`src/rtl/accumulator_flags_16bit_pkg.sv`:
```
// -----------------------------------------------------------------------------
// accumulator_flags_16bit_pkg
// Shared definitions for the 16-bit accumulator stage and its adder-subtractor:
//   - DATA_W           : datapath width
//   - op_e             : command opcodes (ADD, SUB, LOAD, CLEAR)
//   - SAT_MAX/SAT_MIN  : signed saturation limits
//   - flags_t          : bundle of the Z/N/C/V/U status flags
//   - sat_value()      : picks the clamp value from the sign of the true result
// -----------------------------------------------------------------------------
package accumulator_flags_16bit_pkg;

   localparam int DATA_W = 16;

   // Opcode encoding. Bit 0 doubles as the subtract select for the adder.
   typedef enum logic [1:0] {
      OP_ADD   = 2'b00,
      OP_SUB   = 2'b01,
      OP_LOAD  = 2'b10,
      OP_CLEAR = 2'b11
   } op_e;

   localparam logic [DATA_W-1:0] SAT_MAX = 16'h7FFF;
   localparam logic [DATA_W-1:0] SAT_MIN = 16'h8000;

   // Status flags latched alongside each result.
   typedef struct packed {
      logic zero;
      logic negative;
      logic carry;
      logic v;
      logic u;
   } flags_t;

   // On signed overflow the true (infinite precision) result always carries
   // the sign of the accumulator operand, so that sign selects the clamp.
   function automatic logic [DATA_W-1:0] sat_value(input logic acc_sign);
      return acc_sign ? SAT_MIN : SAT_MAX;
   endfunction

endpackage

```
`src/rtl/accumulator_flags_16bit_adder.sv`:
```
// -----------------------------------------------------------------------------
// AdderSubtractor16BitOverflow
// Combinational 16-bit adder-subtractor with carry and overflow reporting.
// Ports:
//   a, b              : operands
//   sub               : 0 = a + b, 1 = a - b
//   result            : a +/- b modulo 2^16
//   carry_out         : raw carry out of the adder (for SUB, 1 means no borrow)
//   signed_overflow   : two's complement overflow
//   unsigned_overflow : carry for ADD, borrow for SUB
//   zero, negative    : flags of the raw result
// -----------------------------------------------------------------------------
module AdderSubtractor16BitOverflow
   import accumulator_flags_16bit_pkg::*;
(
   input  logic [DATA_W-1:0] a,
   input  logic [DATA_W-1:0] b,
   input  logic              sub,
   output logic [DATA_W-1:0] result,
   output logic              carry_out,
   output logic              signed_overflow,
   output logic              unsigned_overflow,
   output logic              zero,
   output logic              negative
);

   logic [DATA_W-1:0] b_eff;
   logic [DATA_W:0]   sum_wide;

   // Subtraction is done as a + ~b + 1, so the carry-in equals sub.
   assign b_eff    = sub ? ~b : b;
   assign sum_wide = {1'b0, a} + {1'b0, b_eff} + {{DATA_W{1'b0}}, sub};

   // Overflow happens when both effective operands share a sign that the
   // sum does not; unsigned overflow is carry for ADD and borrow for SUB.
   assign result            = sum_wide[DATA_W-1:0];
   assign carry_out         = sum_wide[DATA_W];
   assign signed_overflow   = (a[DATA_W-1] == b_eff[DATA_W-1]) &&
                              (sum_wide[DATA_W-1] != a[DATA_W-1]);
   assign unsigned_overflow = sub ? ~sum_wide[DATA_W] : sum_wide[DATA_W];
   assign zero              = (sum_wide[DATA_W-1:0] == '0);
   assign negative          = sum_wide[DATA_W-1];

endmodule

```
`src/rtl/accumulator_flags_16bit.sv`:
```
// -----------------------------------------------------------------------------
// accumulator_flags_16bit
// Registered accumulator stage. Accepts ADD/SUB/LOAD/CLEAR commands over a
// valid/ready handshake, computes against the current accumulator, and holds
// the result plus Z/N/C/V/U flags in a single-entry output register.
// Parameters:
//   SATURATE      : 1 = clamp to 7FFF/8000 on signed overflow, 0 = wrap
// Ports:
//   clk, rst_n    : clock, asynchronous active-low reset
//   in_valid/in_ready, in_op, in_data : command handshake and payload
//   clr_sticky    : clears sticky_v/sticky_u (an accept that sets them wins)
//   out_valid/out_ready : result handshake
//   acc           : accumulator / result register
//   zero_flag, negative_flag, carry_flag, v_flag, u_flag : last result flags
//   sticky_v, sticky_u : accumulated overflow history
// -----------------------------------------------------------------------------
module accumulator_flags_16bit
   import accumulator_flags_16bit_pkg::*;
#(
   parameter bit SATURATE = 1'b0
)
(
   input  logic              clk,
   input  logic              rst_n,
   input  logic              in_valid,
   output logic              in_ready,
   input  logic [1:0]        in_op,
   input  logic [DATA_W-1:0] in_data,
   input  logic              clr_sticky,
   output logic              out_valid,
   input  logic              out_ready,
   output logic [DATA_W-1:0] acc,
   output logic              zero_flag,
   output logic              negative_flag,
   output logic              carry_flag,
   output logic              v_flag,
   output logic              u_flag,
   output logic              sticky_v,
   output logic              sticky_u
);

   logic              accept;
   logic [DATA_W-1:0] add_result;
   logic              add_carry;
   logic              add_v;
   logic              add_u;
   logic              add_zero;
   logic              add_negative;
   logic              unused_add_flags;

   logic [DATA_W-1:0] raw_result;
   logic [DATA_W-1:0] next_result;
   flags_t            next_flags;

   // Single-entry buffer: a new command can enter whenever the slot is empty
   // or is being drained in this same cycle.
   assign in_ready = !out_valid || out_ready;
   assign accept   = in_valid && in_ready;

   AdderSubtractor16BitOverflow u_addsub (
      .a                 (acc),
      .b                 (in_data),
      .sub               (in_op[0]),
      .result            (add_result),
      .carry_out         (add_carry),
      .signed_overflow   (add_v),
      .unsigned_overflow (add_u),
      .zero              (add_zero),
      .negative          (add_negative)
   );

   // Zero/negative from the adder describe the pre-saturation value, so they
   // are recomputed below from the value actually stored.
   assign unused_add_flags = add_zero ^ add_negative;

   // Opcode mux followed by the saturation mux. Only ADD/SUB can overflow,
   // so LOAD/CLEAR leave carry/v/u at zero. Z and N always describe the
   // value that will actually land in the accumulator.
   always_comb begin
      raw_result          = '0;
      next_flags          = '0;
      case (op_e'(in_op))
         OP_ADD, OP_SUB: begin
            raw_result       = add_result;
            next_flags.carry = add_carry;
            next_flags.v     = add_v;
            next_flags.u     = add_u;
         end
         OP_LOAD: begin
            raw_result = in_data;
         end
         OP_CLEAR: begin
            raw_result = '0;
         end
      endcase

      next_result = raw_result;
      if (SATURATE && next_flags.v) begin
         next_result = sat_value(acc[DATA_W-1]);
      end

      next_flags.zero     = (next_result == '0);
      next_flags.negative = next_result[DATA_W-1];
   end

   // Result and flag register. Only an accepted command changes it, so the
   // contents stay frozen while the consumer applies backpressure.
   always_ff @(posedge clk or negedge rst_n) begin
      if (!rst_n) begin
         acc           <= '0;
         zero_flag     <= 1'b1;
         negative_flag <= 1'b0;
         carry_flag    <= 1'b0;
         v_flag        <= 1'b0;
         u_flag        <= 1'b0;
      end else if (accept) begin
         acc           <= next_result;
         zero_flag     <= next_flags.zero;
         negative_flag <= next_flags.negative;
         carry_flag    <= next_flags.carry;
         v_flag        <= next_flags.v;
         u_flag        <= next_flags.u;
      end
   end

   // Output valid: set by any accept (including one that coincides with a
   // drain), cleared when the consumer drains without a replacement.
   always_ff @(posedge clk or negedge rst_n) begin
      if (!rst_n) begin
         out_valid <= 1'b0;
      end else if (accept) begin
         out_valid <= 1'b1;
      end else if (out_ready) begin
         out_valid <= 1'b0;
      end
   end

   // Sticky overflow history. A set from an accepted overflow takes priority
   // over a simultaneous clear so that no overflow event is ever lost.
   always_ff @(posedge clk or negedge rst_n) begin
      if (!rst_n) begin
         sticky_v <= 1'b0;
         sticky_u <= 1'b0;
      end else begin
         if (accept && next_flags.v) begin
            sticky_v <= 1'b1;
         end else if (clr_sticky) begin
            sticky_v <= 1'b0;
         end
         if (accept && next_flags.u) begin
            sticky_u <= 1'b1;
         end else if (clr_sticky) begin
            sticky_u <= 1'b0;
         end
      end
   end

endmodule

```
`config.mk`:
```
export PLATFORM = ihp-sg13g2
export DESIGN_NAME = accumulator_flags_16bit
export DESIGN_NICKNAME = d
export VERILOG_FILES = /design/src/rtl/accumulator_flags_16bit_pkg.sv /design/src/rtl/accumulator_flags_16bit_adder.sv /design/src/rtl/accumulator_flags_16bit.sv
export SDC_FILE = /design/constraint.sdc
export NUM_CORES = 1
export LEC_CHECK = 0
export BUFFER_PORTS_ARGS = -buffer_cell sg13g2_buf_2
export CAP_MARGIN = 25
export CORE_MARGIN = 24
export CORE_UTILIZATION = 45
export CTS_BUF_LIST = sg13g2_buf_2
export CTS_CLUSTER_DIAMETER = 100
export DETAILED_ROUTE_END_ITERATION = 12
export HOLD_SLACK_MARGIN = 0.08
export SYNTH_ARGS = -nofsm -noshare
export SYNTH_HDL_FRONTEND = slang
export SYNTH_HIERARCHICAL = 1
export SYNTH_SLANG_ARGS = --single-unit
```
`constraint.sdc`:
```
create_clock -name clk -period 3.6 [get_ports clk]
set_input_delay 0.36 -clock clk [delete_from_list [all_inputs] [get_ports clk]]
set_output_delay 0.36 -clock clk [all_outputs]
set_load 0.1 [all_outputs]
```
==> results by group, run 1 <==
Status
  • Status: finished, final reports clean

Global route
  • Gr usage total: 6.98%
  • Pin count of the biggest net entering global routing: 9
  • Initial antenna violation count: 0
  • First-pass GRT wire length: 20.0 mm
  • Grt ovf: 0
  • Vias in the first global route: 3210

Route
  • Detail Route Antenna Nets: 0
  • Via/cell ratio: 6.53
  • DR DRC count: 0
  • Initial drt markers: 326
  • Aggregate routed wire length: 12.3 mm
  • Mean routed wirelength per cell: 24.5 µm
  • Routed vias: 3279
  • TritonRoute pass-1 iters: 5

Timing
  • Max Clock Freq: 0.336 GHz
  • RSZ-0062 raised after global routing: no
  • Post-layout min period: 2.98 ns
  • Hold Violations, Final: 0
  • TNS Setup: 0 ns
  • Tightest hold margin: 0.302 ns
  • Final period util: 82.8%
  • Max Transition Viols Final: 0
  • Worst Skew: 0.00682 ns
  • Slew margin rel.: 81.9%
  • Actual slew at the worst max-slew pin: 0.453 ns
  • Final setup violation count: 0
  • Max-fanout violation count: 0

Synthesis
  • Post-synthesis cell area: 0.00526 mm²
  • Yosys warns: 4
  • Synthesized Nets: 450
  • Syn Inst Count: 427
  • Syn_area_per_cell: 12.3 µm²

Clocking
  • PostCTS Resize Cnt: 0
  • CTS clock-pin slew for the worst setup and hold paths: 0.07 ns
  • Worst-Skew Late Latency: 0.20 ns
  • Max clock buf depth: 2
  • Clk sink count: 23
  • CTS root buf: buf_2
  • Num CTS Buffers: 5
  • # hold bufs at CTS: 0
  • H-tree depth: 2
  • CTS tree: built
  • Post-CTS Setup Bufs: 0

Floorplanning
  • Area of the die: 0.0244 mm²
  • Std cell rows: 27
  • IO Count: 48
  • CORE AREA: 0.0110 mm²
  • Initial core utilization: 47.7%
  • Tap Cells: 0
  • Die height: 156 µm
  • Die span in x: 156 µm

Power and ir drop
  • P per Cell Area: 261 mW/mm²
  • Max VDD drop: 2.07 mV
  • LEAKAGE: 352 nW

Flow run
  • MaxCap Viol Count: 0

Place
  • Inst Count DP: 496
  • Buffers added on ports: 47
  • DPL Wire Length: 10.1 mm
  • Cell Area, Placed: 0.00567 mm²
  • GPL Wtd Cong: 0.506

Layout
  • # diodes: 0
  • Final instance area: 0.00572 mm²
  • Area growth syn-to-layout: 8.73%
  • Share of cells above drive strength 1: 12.9%
  • Fin cells: 502
  • Nets: 526

Setup path
  • Worst EP arrival: 3.07 ns
  • Kind of critical path: input pin to register
  • Max FO, Critical Path: 8
  • Startpoint types: input pin
  • CP endpoint kind: register
  • Critical path data required time: 3.69 ns

Min path
  • Hold crit path type: register to register
critical path, cell delays in order:
cell	delay, ns
buf_2	0.06
buf_1	0.15
buf_2	0.16
buf_1	0.17
buf_1	0.20
a21oi_1	0.07
a22oi_1	0.14
or2_1	0.10
a221oi_1	0.14
o21ai_1	0.18
and3_1	0.16
o21ai_1	0.06
a221oi_1	0.39
xnor2_1	0.18
inv_1	0.07
nor4_2	0.12
nand4_1	0.14
a221oi_1	0.15
a21oi_1	0.06
through the flow:
| stage | power, mW | setup slack, ns | util (%) |
|---|---|---|---|
| 2_1_floorplan | 1.22 | 0.866 | - |
| 3_3_place_gp | 1.40 | 0.543 | 51.4 |
| 3_5_place_dp | 1.41 | 0.448 | 51.4 |
| 4_1_cts | 1.49 | 0.672 | 51.9 |
| 5_1_grt | 1.59 | 0.387 | 51.9 |
| 6_report | 1.49 | 0.620 | 51.9 |
where the power goes:
group | switching, mW | internal [mW] | total (mW)
registers | 0.0516 | 0.431 | 0.482
clock network | 0.0563 | 0.0288 | 0.0853
logic | 0.639 | 0.288 | 0.927
cell type report:
| cell class | instances | area (µm²) |
|---|---|---|
| fillers | 677 | 5300 |
| multi-input cells | 358 | 3660 |
| flip-flops and latches | 23 | 1130 |
| repair buffers | 91 | 748 |
| inverters | 24 | 132 |
| clock buffers | 5 | 45.4 |
| clock inverters | 1 | 5.44 |
registers in the layout, indices dropped and copies added (netlist names):
register,flops
acc,16
carry_flag,1
out_valid,1
sticky_u,1
sticky_v,1
u_flag,1
v_flag,1
zero_flag,1
path summary, 6_finish.rpt:
kind / from / end / slack, ns / cells past startpoint
setup / recovery: in_op[0] / zero_flag$_DFFE_PN1P_ / 0.62 / 19
hold / removal: sticky_v$_DFFE_PN0P_ / sticky_v$_DFFE_PN0P_ / 0.30 / 2
setup reg to reg: acc[0]$_DFFE_PN0P_ / zero_flag$_DFFE_PN1P_ / 0.84 / 15
hold reg to reg: sticky_v$_DFFE_PN0P_ / sticky_v$_DFFE_PN0P_ / 0.30 / 2
max in group asynchronous: rst_n / acc[8]$_DFFE_PN0P_ / 2.70 / 3
min in group asynchronous: rst_n / acc[15]$_DFFE_PN0P_ / 0.39 / 1
per-layer routing:
layer	routed length (µm)	track usage [%]	vias up
Metal1	-	-	1680
Metal3	5660	11.4	81
Metal5	0	0	-
Metal2	6320	17.0	1518
Metal4	334	0.113	0
layout by cell type, fill, tap and decap left out, drive strengths merged:
cell type  instances
a21o               5
a21oi             27
a221oi             7
a22oi             32
and2               7
and3               5
and4               2
buf               96
dfrbpq            23
inv               25
mux2               5
nand2             41
nand2b            13
nand3             18
nand3b             3
nand4             10
nor2              37
nor2b             15
nor3              12
nor4              10
o21ai             59
or2                8
or3                1
or4                1
xnor2             27
xor2              13
Note: power is estimated with default switching activity, not from simulation.
==> run 2, diff against run 1 <==
==> constraint.sdc (replaced) <==
create_clock -name clk -period 2.9 [get_ports clk]
set_input_delay 0.29 -clock clk [delete_from_list [all_inputs] [get_ports clk]]
set_output_delay 0.29 -clock clk [all_outputs]
set_load 0.1 [all_outputs]
==> results by group, run 2 (synthesis gave the netlist of run 1 again) <==
Route
  • Routed vias: 3248
  • TritonRoute pass-1 iters: 5
  • Mean routed wirelength per cell: 24.8 µm
  • Via/cell ratio: 6.43
  • Routed Metal4 length: 337 µm
  • DR DRC count: 0
  • Aggregate routed wire length: 12.5 mm
  • Detail Route Antenna Nets: 0
  • DRT Metal2 WL: 6.39 mm
  • Initial drt markers: 253
  • DR WL Metal3: 5.81 mm

Setup path
  • Startpoint types: input pin
  • Crit path max-delay family: compound AO/OA/AOI/OAI gates
  • Reg2reg path depth: 16
  • Max FO, Critical Path: 8
  • Kind of critical path: input pin to register
  • CP endpoint kind: register
  • Worst path buffer plus inverter count: 5
  • Worst EP arrival: 2.69 ns
  • Max stage delay on crit path: 0.24 ns
  • Slowest cell on the critical path: a221oi_1
  • CP cell instances: buf_2, buf_2, buf_1, buf_1, a21oi_1, a22oi_1, or2_1, a221oi_1, o21ai_1, and3_1, o21ai_1, a221oi_1, xnor2_1, inv_1, nor4_2, nand4_1, a221oi_1, a21oi_1
  • R2R setup slack: 0.31 ns
  • CP dominant cell by count: a221oi_1
  • FF-to-FF Start: acc[0]$_DFFE_PN0P_
  • R2r endpoint: zero_flag$_DFFE_PN1P_
  • Critical path data required time: 3.00 ns

Global route
  • Initial antenna violation count: 0
  • Vias in the first global route: 3228
  • Pin count of the biggest net entering global routing: 9
  • Gr usage total: 7.02%
  • Grt ovf: 0
  • First-pass GRT wire length: 20.0 mm

Clocking
  • # hold bufs at CTS: 0
  • Max clock buf depth: 2
  • PostCTS Resize Cnt: 0
  • CTS root buf: buf_2
  • CTS tree: built
  • Worst-Skew Late Latency: 0.21 ns
  • H-tree depth: 2
  • Clk sink count: 23
  • Num CTS Buffers: 5
  • Post-CTS Setup Bufs: 0
  • CTS clock-pin slew for the worst setup and hold paths: 0.08 ns

Place
  • Place WS: 0.123 ns
  • Buffers added on ports: 47
  • DPL Wire Length: 10.3 mm
  • GPL Wtd Cong: 0.509

Timing
  • Final setup violation count: 0
  • Actual slew at the worst max-slew pin: 0.313 ns
  • RSZ-0062 raised after global routing: no
  • Hold Violations, Final: 0
  • Worst Skew: 0.00734 ns
  • Final worst setup slack: 0.304 ns
  • Max-fanout violation count: 0
  • Post-layout min period: 2.60 ns
  • Max Transition Viols Final: 0
  • TNS Setup: 0 ns
  • Slew margin rel.: 87.5%
  • Final period util: 89.5%
  • Max Clock Freq: 0.385 GHz

Floorplanning
  • CORE AREA: 0.0110 mm²
  • Std cell rows: 27
  • Tap Cells: 0
  • Die span in x: 156 µm
  • IO Count: 48
  • Die height: 156 µm
  • Initial core utilization: 47.7%
  • Area of the die: 0.0244 mm²

Min path
  • Hold path cells: 2
  • Hold crit path type: input pin to register
  • Worst Hold Path EP: sticky_u$_DFFE_PN0P_
  • Worst Min Path Start: clr_sticky

Layout
  • Nets: 529
  • Top reg by flops: acc
  • Share of cells above drive strength 1: 13.1%
  • Largest register FFs: 16
  • # diodes: 0
  • Commonest cells after routing, fill and taps aside: 59 x o21ai_1, 54 x buf_2, 45 x buf_1, 41 x nand2_1, 36 x nor2_1
  • Most common cell after layout, fill and taps aside: o21ai_1
  • Area growth syn-to-layout: 9.18%

Power and ir drop
  • LEAKAGE: 346 nW
  • Max VDD drop: 3.89 mV
  • P per Cell Area: 325 mW/mm²

Flow run
  • MaxCap Viol Count: 0

Status
  • Status: finished, final reports clean
[run 2: cell types whose count changed in the layout (fill, tap and decap cells not counted), sizes merged]
cell / delta
buf: +3
[run 2: power by group]
part / switching, mW / internal, mW
logic: 0.805 / 0.363
registers: 0.0579 / 0.534
clock network: 0.0727 / 0.0358
total: 0.935 / 0.933
[run 2: area by class of cell]
class	count	area (µm²)
Clock buffer	5	45.4
Clock inverter	1	5.44
Fill cell	701	5280
Inverter	24	132
Multi-Input combinational cell	358	3660
Sequential cell	23	1130
Timing Repair Buffer	94	771
[run 2: worst max-delay path by stage]
stage	start	endpoint	slack, ns	cells past startpoint
5_1_grt	acc[1]$_DFFE_PN0P_	zero_flag$_DFFE_PN1P_	0.05	15
3_5_place_dp	in_op[0]	zero_flag$_DFFE_PN1P_	0.12	18
3_3_place_gp	in_op[0]	zero_flag$_DFFE_PN1P_	0.21	18
2_1_floorplan	acc[4]$_DFFE_PN0P_	zero_flag$_DFFE_PN1P_	0.17	15
6_report	in_op[0]	zero_flag$_DFFE_PN1P_	0.30	18
4_1_cts	acc[0]$_DFFE_PN0P_	zero_flag$_DFFE_PN1P_	0.35	16
[run 2: per-stage QoR]
stage / total power [mW] / area [µm²] / hold WS, ns / util (%) / instances
6_report: 1.87 / 5740 / 0.237 / 52.1 / 505
2_1_floorplan: 1.52 / 5260 / 0.372 / - / 427
5_1_grt: 1.99 / 5740 / 0.215 / 52.1 / 505
3_3_place_gp: 1.75 / 5690 / 0.279 / 51.6 / 499
4_1_cts: 1.87 / 5740 / 0.230 / 52.1 / 505
3_5_place_dp: 1.76 / 5690 / 0.283 / 51.6 / 499
[run 2: routing by layer]
| layer | vias up | GRT usage, % | share of wire (%) |
|---|---|---|---|
| Metal1 | 1688 | - | - |
| Metal5 | - | 0 | 0.056 |
| Metal2 | 1476 | 17.1 | 51 |
| Metal3 | 82 | 11.5 | 46 |
| Metal4 | 2 | 0 | 2.7 |
[run 2: worst reg2reg max path: cells and delay by family (launching register included)]
| family | cells | stage delay (ns) |
|---|---|---|
| AOI/OAI and AO/OA | 8 | 1.15 |
| buffers and inverters | 2 | 0.24 |
| xor gates and xnor gates | 1 | 0.15 |
| DFF | 1 | 0.24 |
| and+or+nand+nor | 5 | 0.71 |
==> run 3, diff against run 2 <==
--- a/config.mk
+++ b/config.mk
@@ -5,7 +5,7 @@
 export SDC_FILE = /design/constraint.sdc
 export NUM_CORES = 1
 export LEC_CHECK = 0
-export BUFFER_PORTS_ARGS = -buffer_cell sg13g2_buf_2
+export BUFFER_PORTS_ARGS = -buffer_cell sg13g2_buf_4
 export CAP_MARGIN = 25
 export CORE_MARGIN = 24
 export CORE_UTILIZATION = 45
==> results by group, run 3 (synthesis gave the netlist of run 1 again) <==
Floorplanning
  • Tap Cells: 0
  • Std cell rows: 27
  • CORE AREA: 0.0110 mm²
  • Initial core utilization: 47.7%
  • Die span in x: 156 µm
  • Die height: 156 µm
  • IO Count: 48
  • Area of the die: 0.0244 mm²

Setup path
  • Kind of critical path: input pin to register
  • Slowest cell on the critical path: a221oi_1
  • Worst EP arrival: 2.77 ns
  • Critical path data required time: 3.00 ns
  • Startpoint types: input pin
  • Max stage delay on crit path: 0.27 ns
  • Crit path max-delay family: compound AO/OA/AOI/OAI gates
  • CP dominant cell by count: a221oi_1
  • Reg2reg path depth: 16
  • Worst path buffer plus inverter count: 6
  • CP Depth: 19
  • CP endpoint kind: register
  • CP cell instances: buf_4, buf_2, buf_1, buf_1, a21oi_1, a22oi_1, a21o_1, a221oi_1, buf_2, o21ai_1, and3_1, o21ai_1, a221oi_1, xnor2_1, inv_1, nor4_2, nand4_1, a221oi_1, a21oi_1
  • Max FO, Critical Path: 8

Layout
  • Most common cell after layout, fill and taps aside: o21ai_1
  • # diodes: 0
  • Area growth syn-to-layout: 14.0%
  • Fin cells: 505
  • Commonest cells after routing, fill and taps aside: 59 x o21ai_1, 47 x buf_4, 45 x buf_1, 41 x nand2_1, 36 x nor2_1
  • Share of cells above drive strength 1: 13.1%
  • Largest register FFs: 16
  • Top reg by flops: acc
  • Final core occ: 54.4%
  • Nets: 529

Timing
  • Max-fanout violation count: 0
  • Max Transition Viols Final: 0
  • Worst Skew: 0.0175 ns
  • Final period util: 92.3%
  • RSZ-0062 raised after global routing: no
  • Actual slew at the worst max-slew pin: 0.291 ns
  • Final setup violation count: 0
  • Hold Violations, Final: 0
  • Max Clock Freq: 0.374 GHz
  • Slew margin rel.: 88.4%
  • Post-layout min period: 2.68 ns
  • TNS Setup: 0 ns

Clocking
  • Num CTS Buffers: 5
  • H-tree depth: 2
  • CTS clock-pin slew for the worst setup and hold paths: 0.09 ns
  • Clk sink count: 23
  • Max clock buf depth: 2
  • CTS root buf: buf_2
  • Worst-Skew Late Latency: 0.21 ns
  • CTS tree: built
  • PostCTS Resize Cnt: 0

Place
  • DPL Wire Length: 10.3 mm
  • Buffers added on ports: 47
  • GPL Wtd Cong: 0.527
  • Inst Count DP: 498

Route
  • Detail Route Antenna Nets: 0
  • DR WL Metal3: 5.93 mm
  • Initial drt markers: 359
  • TritonRoute pass-1 iters: 5
  • Mean routed wirelength per cell: 25.4 µm
  • Aggregate routed wire length: 12.8 mm
  • Routed Metal4 length: 586 µm
  • Routed vias: 3365
  • DRT Metal2 WL: 6.27 mm
  • DR DRC count: 0
  • Via/cell ratio: 6.66

Global route
  • Grt ovf: 0
  • First-pass GRT wire length: 20.4 mm
  • Gr usage total: 7.14%
  • Vias in the first global route: 3244
  • Initial antenna violation count: 0
  • Pin count of the biggest net entering global routing: 9

Power and ir drop
  • LEAKAGE: 339 nW
  • Max VDD drop: 7.51 mV
  • PnR Total Power: 1.93 mW
  • P per Cell Area: 322 mW/mm²

Flow run
  • MaxCap Viol Count: 0

Min path
  • Hold path cells: 2
  • Hold crit path type: input pin to register

Status
  • Status: finished, final reports clean
run 3: worst reg2reg max path, stage delays in order, from the launching register on:
cell	delay (ns)
dfrbpq_1	0.30
xnor2_1	0.23
mux2_1	0.16
a22oi_1	0.12
a22oi_1	0.14
a221oi_1	0.11
buf_2	0.12
o21ai_1	0.13
and3_1	0.17
o21ai_1	0.07
a221oi_1	0.27
xnor2_1	0.16
inv_1	0.08
nor4_2	0.12
nand4_1	0.13
a221oi_1	0.16
a21oi_1	0.06
run 3: layer usage:
| metal | track usage (%) | share of wire, % |
|---|---|---|
| Metal5 | 0 | 0.29 |
| Metal4 | 0 | 4.6 |
| Metal3 | 11.9 | 46 |
| Metal2 | 17.2 | 49 |
run 3: area by class of cell:
cell class,instances,area [µm²]
Clock buffer,5,45.4
Inverter,24,132
Fill cell,685,5020
Clock inverter,1,5.44
Multi-Input combinational cell,358,3660
Sequential cell,23,1130
Timing Repair Buffer,94,1030
run 3: per-stage QoR:
| stage | worst slack [ns] | hold WS [ns] | instance area [µm²] |
|---|---|---|---|
| after global routing | 0.0366 | 0.211 | 6000 |
| final | 0.224 | 0.246 | 6000 |
| after floorplan | 0.166 | 0.372 | 5260 |
| after global placement | 0.196 | 0.279 | 5940 |
| after CTS | 0.287 | 0.236 | 5990 |
| after detailed placement | 0.0978 | 0.286 | 5940 |
run 3: report_power, final:
| part | switching (mW) | internal [mW] | total (mW) |
|---|---|---|---|
| logic | 0.815 | 0.411 | 1.23 |
| clock network | 0.0730 | 0.0358 | 0.109 |
| registers | 0.0615 | 0.534 | 0.596 |
run 3: final timing paths:
kind                                 startpoint                endpoint  slack (ns)
min in group asynchronous                 rst_n  carry_flag$_DFFE_PN0P_        0.29
hold reg to reg            sticky_v$_DFFE_PN0P_    sticky_v$_DFFE_PN0P_        0.30
max in group asynchronous                 rst_n      acc[3]$_DFFE_PN0P_        2.08
setup reg to reg             acc[4]$_DFFE_PN0P_   zero_flag$_DFFE_PN1P_        0.25
hold / removal                       clr_sticky    sticky_v$_DFFE_PN0P_        0.25
setup / recovery                       in_op[0]   zero_flag$_DFFE_PN1P_        0.22
run 3: timing repair:
item                       in CTS  in global routing
hold buffers                    0                  0
hold endpoints to repair        0                  0
setup endpoints to repair       0                  1
setup buffers                   0                  1
